### config.mk
export PLATFORM = asap7
export DESIGN_NAME = asi_w
export DESIGN_NICKNAME = d
export VERILOG_FILES = /design/src/rtl/axi_pkg.sv /design/src/rtl/axi_addr_gen.sv /design/src/rtl/asi_w.sv
export SDC_FILE = /design/constraint.sdc
export NUM_CORES = 1
export LEC_CHECK = 0
export BUFFER_PORTS_ARGS = -buffer_cell BUFx2_ASAP7_75t_R
export CAP_MARGIN = 30
export CORE_ASPECT_RATIO = 1.75
export CORE_MARGIN = 3
export CORE_UTILIZATION = 52
export CORNER = BC
export CTS_BUF_LIST = BUFx4_ASAP7_75t_R BUFx8_ASAP7_75t_R
export DETAILED_ROUTE_END_ITERATION = 8
export PLACE_DENSITY = 0.85
export SLEW_MARGIN = 20
export SYNTH_ARGS = -nofsm -noshare
export SYNTH_HDL_FRONTEND = slang
export SYNTH_SLANG_ARGS = --single-unit
### constraint.sdc
# times in ps, capacitances in fF
create_clock -name ACLK -period 727 [get_ports ACLK]
set_input_delay 145.4 -clock ACLK [delete_from_list [all_inputs] [get_ports ACLK]]
set_output_delay 145.4 -clock ACLK [all_outputs]
set_load 5 [all_outputs]
### src/rtl/axi_pkg.sv
// Shared AXI definitions: burst/response encodings, slave FSM states,
// and beat-size helper used by the slave-side write/read interfaces.
package axi_pkg;

    localparam logic [1:0] BURST_FIXED = 2'b00;
    localparam logic [1:0] BURST_INCR  = 2'b01;
    localparam logic [1:0] BURST_WRAP  = 2'b10;

    localparam logic [1:0] RESP_OKAY   = 2'b00;
    localparam logic [1:0] RESP_SLVERR = 2'b10;

    typedef enum logic [1:0] {
        ASI_IDLE = 2'd0,
        ASI_DATA = 2'd1,
        ASI_RESP = 2'd2
    } asi_state_t;

    function automatic int unsigned beat_bytes(input logic [7:0] size);
        return 32'd1 << size;
    endfunction

endpackage

### src/rtl/axi_addr_gen.sv
// Next-beat address for FIXED/INCR/WRAP bursts; purely combinational.
// INCR realigns an unaligned start; WRAP folds back to the wrap window base.
module axi_addr_gen
    import axi_pkg::*;
#(
    parameter int AXI_AW = 32,
    parameter int AXI_LW = 8,
    parameter int AXI_SW = 3
) (
    input  logic [AXI_AW-1:0] addr,
    input  logic [AXI_SW-1:0] size,
    input  logic [AXI_LW-1:0] len,
    input  logic [1:0]        burst,
    output logic [AXI_AW-1:0] next_addr
);

    logic [AXI_AW-1:0] bytes;
    logic [AXI_AW-1:0] wsize;
    logic [AXI_AW-1:0] aligned;
    logic [AXI_AW-1:0] incr;
    logic [AXI_AW-1:0] low;

    always_comb begin
        bytes   = {{(AXI_AW-1){1'b0}}, 1'b1} << size;
        wsize   = bytes * (AXI_AW'(len) + AXI_AW'(1));
        aligned = addr & ~(bytes - AXI_AW'(1));
        incr    = aligned + bytes;
        low     = addr & ~(wsize - AXI_AW'(1));
        unique case (burst)
            BURST_FIXED: next_addr = addr;
            BURST_INCR:  next_addr = incr;
            BURST_WRAP:  next_addr = (incr == low + wsize) ? low : incr;
            default:     next_addr = addr;
        endcase
    end

endmodule

### src/rtl/asi_w.sv
// AXI write-side slave: one burst in flight, beats forwarded to a
// memory-style user port, one B response per burst.
module asi_w
    import axi_pkg::*;
#(
    parameter int AXI_DW     = 128,
    parameter int AXI_AW     = 32,
    parameter int AXI_IW     = 8,
    parameter int AXI_LW     = 8,
    parameter int AXI_SW     = 3,
    parameter int AXI_WSTRBW = AXI_DW / 8
) (
    input  logic                  ACLK,
    input  logic                  ARESET,
    input  logic [AXI_IW-1:0]     AWID,
    input  logic [AXI_AW-1:0]     AWADDR,
    input  logic [AXI_LW-1:0]     AWLEN,
    input  logic [AXI_SW-1:0]     AWSIZE,
    input  logic [1:0]            AWBURST,
    input  logic                  AWVALID,
    output logic                  AWREADY,
    input  logic [AXI_DW-1:0]     WDATA,
    input  logic [AXI_WSTRBW-1:0] WSTRB,
    input  logic                  WLAST,
    input  logic                  WVALID,
    output logic                  WREADY,
    output logic [AXI_IW-1:0]     BID,
    output logic [1:0]            BRESP,
    output logic                  BVALID,
    input  logic                  BREADY,
    output logic                  usr_we,
    output logic [AXI_AW-1:0]     usr_waddr,
    output logic [AXI_DW-1:0]     usr_wdata,
    output logic [AXI_WSTRBW-1:0] usr_wstrb,
    input  logic                  usr_wready
);

    asi_state_t        state;
    logic [AXI_IW-1:0] id_q;
    logic [AXI_AW-1:0] addr_q;
    logic [AXI_LW-1:0] len_q;
    logic [AXI_SW-1:0] size_q;
    logic [1:0]        burst_q;
    logic [AXI_LW-1:0] beat_cc;
    logic              err;
    logic              bad_aw;

    logic              aw_hs;
    logic              hs;
    logic              last_beat;
    logic              last_err;
    logic              wrap_len_ok;
    logic              aw_illegal;
    logic [AXI_AW-1:0] next_addr;

    assign aw_hs     = AWVALID & AWREADY;
    assign WREADY    = (state == ASI_DATA) & usr_wready;
    assign hs        = WVALID & WREADY;
    assign last_beat = (beat_cc == len_q);
    assign last_err  = (WLAST != last_beat);

    assign usr_we    = hs & ~bad_aw;
    assign usr_waddr = addr_q;
    assign usr_wdata = WDATA;
    assign usr_wstrb = WSTRB;

    assign wrap_len_ok = (AWLEN == AXI_LW'(1)) || (AWLEN == AXI_LW'(3)) ||
                         (AWLEN == AXI_LW'(7)) || (AWLEN == AXI_LW'(15));
    assign aw_illegal  = (AWBURST == 2'b11) ||
                         (beat_bytes(8'(AWSIZE)) > AXI_WSTRBW) ||
                         ((AWBURST == BURST_WRAP) && !wrap_len_ok);

    axi_addr_gen #(
        .AXI_AW (AXI_AW),
        .AXI_LW (AXI_LW),
        .AXI_SW (AXI_SW)
    ) u_addr_gen (
        .addr      (addr_q),
        .size      (size_q),
        .len       (len_q),
        .burst     (burst_q),
        .next_addr (next_addr)
    );

    always_ff @(posedge ACLK or posedge ARESET) begin
        if (ARESET) begin
            state   <= ASI_IDLE;
            AWREADY <= 1'b0;
            BVALID  <= 1'b0;
            BID     <= '0;
            BRESP   <= RESP_OKAY;
            id_q    <= '0;
            addr_q  <= '0;
            len_q   <= '0;
            size_q  <= '0;
            burst_q <= BURST_FIXED;
            beat_cc <= '0;
            err     <= 1'b0;
            bad_aw  <= 1'b0;
        end else begin
            unique case (state)
                ASI_IDLE: begin
                    if (aw_hs) begin
                        id_q    <= AWID;
                        addr_q  <= AWADDR;
                        len_q   <= AWLEN;
                        size_q  <= AWSIZE;
                        burst_q <= AWBURST;
                        beat_cc <= '0;
                        err     <= aw_illegal;
                        bad_aw  <= aw_illegal;
                        AWREADY <= 1'b0;
                        state   <= ASI_DATA;
                    end else begin
                        AWREADY <= 1'b1;
                    end
                end
                ASI_DATA: begin
                    if (hs) begin
                        beat_cc <= beat_cc + AXI_LW'(1);
                        addr_q  <= next_addr;
                        if (last_err) err <= 1'b1;
                        // Burst closes on beat count; WLAST only flags errors
                        if (last_beat) begin
                            BVALID <= 1'b1;
                            BID    <= id_q;
                            BRESP  <= (err | last_err) ? RESP_SLVERR : RESP_OKAY;
                            state  <= ASI_RESP;
                        end
                    end
                end
                ASI_RESP: begin
                    if (BREADY) begin
                        BVALID  <= 1'b0;
                        AWREADY <= 1'b1;
                        state   <= ASI_IDLE;
                    end
                end
                default: state <= ASI_IDLE;
            endcase
        end
    end

endmodule

# Word level (Yosys, flattened, before mapping)
# Cells that the tools add are included.
# Widths: inputs -> output; s select.
# word_totals
inputBits	204
elab_cells	96
out_inout_bits	190
regBits	77
# classes
multipliers	1
reduce_logical	19
n_eq_ne	19
n_bitwise	10
shifts	2
mux	25
n_lt_le_gt_ge	1
add_sub_neg	6
# ops
operator	n
$pmux 32 s2	2
$mux 32	3
$add 32x32->32	2
$and 32x32->32	2
$not 32->32	2
$shl 1x3->32 const A	2
$sub 32x1->32 const B	2
$eq 32x32->1	1
$gt 32x5->1 const B	1
$mul 32x32->32	1
$mux 8	2
$pmux 8 s2	1
$reduce_and 4->1	4
$mux 2	5
$ne 2x2->1 const B	5
$add 8x1->9 const B	1
$add 8x1->8 const B	1
$eq 2x2->1 const B	4
$eq 8x1->1 const B	1
$eq 8x2->1 const B	1
$eq 8x3->1 const B	1
$eq 8x4->1 const B	1
$eq 8x8->1	1
$mux 1	8
15 further kinds	29

# Logic depth before layout (Yosys ltp)
# depth
depth_word	11
ltp_mapped	24
depth_no_buf	21

# Modules after synthesis
# From an unflattened synthesis, not the netlist that was laid out.
# hier_totals
hier_cells	1064
area_unflattened_um2	125.257
# modules_own_cells
module	cells_per_inst	n_inst	area_per_inst_um2	seq_area_each_um2
asi_w	501	1	64.823	28.810
axi_addr_gen	563	1	60.434	0.000

# Worst setup path before layout
# OpenSTA, ideal clock, no wires.
# synth_timing
path_type	register to register
start	register size_q[2]
end	register addr_q[0] (netlist: usr_waddr[0])
n_path_buf	4
setup_ps	14.7
arrival_time_ps	541.6
stages_incl_launch_ff	25
t_required_ps	712.3
path_slack_ps	170.7
synth_period_minus_slack_ps	556.3
path_cell_list	DFFASRHQNx1 > BUFx2 > INVx1 > BUFx2 > BUFx2 > OA33x2 > OR2x2 > FAx1 > INVx1 > FAx1 > AND3x1 > AO21x1 > AOI22x1 > FAx1 > OA21x2 > AO221x1 > AO32x1 > NAND3x1 > AO33x2 > AOI211x1 > AND5x2 > BUFx6f > AND2x4 > AND5x1 > OA31x2
# synth_via
elab_chain_cells	11
word_cells_on_any_way	15
cone_classes	add/sub: 4; mul: 1; eq/ne: 1; shift: 1; mux: 4; bitwise: 4
# synth_rtl
element	line_no	rtl
start, declared	asi_w.sv:42	logic [AXI_SW-1:0] size_q;
start signal, assigned	asi_w.sv:95	size_q <= '0;
start signal, assigned	asi_w.sv:107	size_q <= AWSIZE;
$shl 1x3->32 (*)	axi_addr_gen.sv:24	bytes = {{(AXI_AW-1){1'b0}}, 1'b1} << size;
$mul 32x32->32	axi_addr_gen.sv:25	wsize = bytes * (AXI_AW'(len) + AXI_AW'(1));
$sub 32x1->32	axi_addr_gen.sv:28	low = addr & ~(wsize - AXI_AW'(1));
$not 32->32	axi_addr_gen.sv:28	
$and 32x32->32	axi_addr_gen.sv:28	
$add 32x32->32	axi_addr_gen.sv:32	BURST_WRAP: next_addr = (incr == low + wsize) ? low : incr;
$eq 32x32->1	axi_addr_gen.sv:32	
$mux 32	axi_addr_gen.sv:32	
$pmux 32 s2 (*)	axi_addr_gen.sv:29	unique case (burst)
$mux 32 (*)	asi_w.sv:119	if (hs) begin
$pmux 32 s2 (*)	asi_w.sv:101	unique case (state)
end signal, assigned	asi_w.sv:121	addr_q <= next_addr;
end, declared	asi_w.sv:40	logic [AXI_AW-1:0] addr_q;
# Mark *: on every way between the ends. The rest lies on a longest branch, timed or not. The select of a mux whose other input is x is not followed.
# A chain may end at the register's enable or synchronous reset.

# Worst setup path in the final report
# layout_timing
start	register len_q[0]
end	register addr_q[0] (netlist: usr_waddr[0])
# layout_via
elab_chain_cells	11
# layout_rtl
element	line_no	rtl
start, declared	asi_w.sv:41	logic [AXI_LW-1:0] len_q;
start signal, assigned	asi_w.sv:94	len_q <= '0;
start signal, assigned	asi_w.sv:106	len_q <= AWLEN;
$add 8x1->9 (*)	axi_addr_gen.sv:25	
$mul 32x32->32 (*)	axi_addr_gen.sv:25	
$sub 32x1->32	axi_addr_gen.sv:28	
$not 32->32	axi_addr_gen.sv:28	
$and 32x32->32	axi_addr_gen.sv:28	
$add 32x32->32	axi_addr_gen.sv:32	
$eq 32x32->1	axi_addr_gen.sv:32	
$mux 32 (*)	axi_addr_gen.sv:32	
$pmux 32 s2 (*)	axi_addr_gen.sv:29	
$mux 32 (*)	asi_w.sv:119	
$pmux 32 s2 (*)	asi_w.sv:101	
# Marks and branches as above.

==> impl_metrics.toml <==
[timing]
fin_crit_ps = 620.0
max_freq_mhz = 1613
hold_viol = 0
relSlewSlack_pct = 57.60
fin_setup_tns_ps = 0
period_share_pct = 85.28
setup_violations = 0
fin_skew_ps = 4.263
rsz0062_at_grt = "no"
worst_pin_slew_ps = 135.7
final_max_slew_viol_count = 0

[hold_path]
worstHoldEndpoint = "bad_aw$_DFFE_PP0P_"
min_path_type = "register to register"
min_from = "bad_aw$_DFFE_PP0P_"
min_path_cells = 1

[critical_path]
critPathCaptureType = "register"
critPathKind = "register to register"
start_kind = "register"
reg2reg_from = "len_q[0]$_DFFE_PP0P_"
r2r_cells = 20
r2r-end = "usr_waddr[0]$_DFFE_PP0P_"
required_ps = 765
rrSetupSlack_ps = 107
crit_fanout = 30
arrival_ps = 658

[cells_and_area]
mostFrequentLayoutCell = "BUFx2"
final_cell_mix = "104 x BUFx2, 78 x INVx1, 76 x DFFASRHQNx1, 76 x TIEHIx1, 75 x NAND2x1"
fin_nets = 1247
drive_above_1_share_pct = 35.12
fill_cells = 1219
fin_cells = 1193
synthToLayoutAreaGrowth_pct = 1.963
antenna_cells = 0

[pwr]
pwr-share-clk_pct = 5.2
p_int_mw = 1.028
swShare_pct = 49.49
pwr-share-seq_pct = 17.3
switching_power_mw = 1.007
fin_total_pwr_mw = 2.035
vdd_drop_max_mv = 3.484
powerDensity_nw_per_um2 = 16090
power_leakage_nw = 74.43
p_comb_share_pct = 77.5

[route]
wirelength_microns = 3099
routedWlPerCell_microns = 2.598
ant_nets = 0
drc = 0
drt_pass1_iterations = 4
drt-initial-drc-count = 272
viasPerCell = 8.077
num_vias = 9636

[synth]
synth-async-reset-ratio_pct = 100.0
syn_avg_cell_area_sq_um = 0.1182
synth_seq_cells = 76
synth_cells = 1050
synth_flop_cell = "DFFASRHQNx1"
synth_top_area_share_pct = 23.22
yosys.area.top_type = "DFFASRHQNx1"
yosysWarnings = 1
synth_area_leaders = "DFFASRHQNx1 23%, BUFx2 12%, OA21x2 5.4%"
syn_area_sq_um = 124.1
netlist-cell-type-count = 53
ys_seq_area_share_pct = 23.22

[clock_tree]
clockBufferDepth = 2
clk_latency_ps = 50
post_cts_resized = 0
cts_setup_buffers = 0
cts_tree = "built"
cts_hold_buf = 0
htreeDepth = 3
clk_pin_slew_ps = 23
cts_sinks = 76
numCtsBuffers = 9
cts-root-buf = "BUFx4"

[place]
dpl.hpwl_microns = 2500
gp_congestion = 0.6135
placed_cells = 1177
port_buffers = 104

[grt]
track_usage_pct = 7.639
grt_pass1_wl_microns = 4671
grt_max_degree = 54
grt_overflow = 0
grt_pass1_vias = 8555

[floorplan]
boundaryPins = 394
rows = 74
die_area_sq_um = 467.2
fp.dieH_microns = 26.43
die_x_microns = 17.68
coreArea_sq_um = 232.0
initial_core_util_pct = 53.49

[job]
drv_cap = 0

[run_status]
outcome = "finished clean"
## registers in the layout, summed over array words and instances (netlist names), 2 cells and up
name / count
size_q: 3
id_q: 8
beat_cc: 8
state: 2
len_q: 8
BID: 8
burst_q: 2
usr_waddr: 32
## per-layer routing
| layer | GRT usage, % | routed length (microns) | vias to the layer above |
|---|---|---|---|
| M1 | - | - | 3477 |
| M2 | 13.89 | 890 | 5106 |
| M3 | 16.77 | 1602 | 723 |
| M4 | 2.210 | 355 | 314 |
| M5 | 3.969 | 236 | 12 |
| M6 | 0.02552 | 2 | 4 |
| M7 | 0.2509 | 11 | - |
## cells in the mapped netlist, types with 8 or more instances
cell / count
OR3x1: 45
OA211x2: 21
DFFASRHQNx1: 76
XOR2x2: 13
AOI221x1: 8
INVx1: 79
OA21x2: 66
OAI21x1: 26
NOR2x1: 27
AO21x1: 64
AND3x1: 39
AO22x1: 14
AO32x1: 31
BUFx2: 199
AND2x2: 51
AOI21x1: 21
OR4x1: 22
OA31x2: 9
NOR3x1: 8
AND4x1: 22
OR5x1: 13
NAND2x1: 75
XNOR2x2: 35
OR2x2: 19
## worst max-delay path by stage
stage	from	endpoint	slack (ps)	depth (start not counted)
after floorplan	size_q[2]$_DFFE_PP0P_	usr_waddr[0]$_DFFE_PP0P_	171	24
after global placement	len_q[1]$_DFFE_PP0P_	usr_waddr[0]$_DFFE_PP0P_	128	21
after detailed placement	len_q[0]$_DFFE_PP0P_	usr_waddr[0]$_DFFE_PP0P_	121	20
after CTS	len_q[0]$_DFFE_PP0P_	usr_waddr[0]$_DFFE_PP0P_	116	20
after global routing	len_q[0]$_DFFE_PP0P_	usr_waddr[2]$_DFFE_PP0P_	93	20
final	len_q[0]$_DFFE_PP0P_	usr_waddr[0]$_DFFE_PP0P_	107	20
## final cells by class
| cell class | instances | area (sq um) | share of cell area (%) |
|---|---|---|---|
| Inverter | 80 | 3.572 | 2.824 |
| Tie cell | 77 | 3.368 | 2.662 |
| Timing Repair Buffer | 112 | 8.748 | 6.915 |
| Tap cell | 148 | 4.316 | 3.411 |
| Sequential cell | 76 | 28.81 | 22.77 |
| Clock inverter | 7 | 1.123 | 0.8874 |
| Clock buffer | 9 | 0.9185 | 0.7261 |
| Multi-Input combinational cell | 684 | 75.66 | 59.80 |
## power by group through the flow
stage	clock network, mW	registers [mW]	logic, mW
final	0.106	0.353	1.58
after CTS	0.106	0.352	1.57
after global routing	0.111	0.358	1.63
after floorplan	0	0.291	1.54
after global placement	0	0.355	1.55
after detailed placement	0	0.356	1.57
## cells by family (layout without fill, tap and decap cells)
kind of cell	Yosys count	in the layout	synth area share, %
buffers and inverters	288	208	15.73
flip-flops	76	76	23.22
other	2	77	0.07051
AND/OR/NAND/NOR	339	339	26.08
adder cells (fa/ha/maj)	4	4	0.5993
XOR/XNOR	49	49	6.345
AO/OA/AOI/OAI	292	292	27.96
## worst max-delay path: stages (launching register included)
cell	delay, ps
DFFASRHQNx1	81
INVx1	42
OA33x2	37
OR2x2	21
FAx1	17
INVx1	12
FAx1	33
AND3x1	24
AO21x1	13
AOI22x1	10
FAx1	34
OA21x2	25
AO221x1	20
AO32x1	26
NAND3x1	10
AO33x2	31
AOI211x1	12
AND5x2	68
AND2x4	27
AND5x1	32
OA31x2	20
## metrics by stage
stage               worst slack [ps]  util, %  hold WS (ps)  instance area [sq um]
floorplan                      170.7        -         37.42                  127.4
global placement               128.1    53.38         38.83                  123.8
detailed placement             120.6    53.66         39.28                  124.5
CTS                            116.0    54.54         39.28                  126.5
global route                   93.37    54.54         41.18                  126.5
finish                         107.0    54.54         39.19                  126.5
Power figures use the tool's default switching activity.
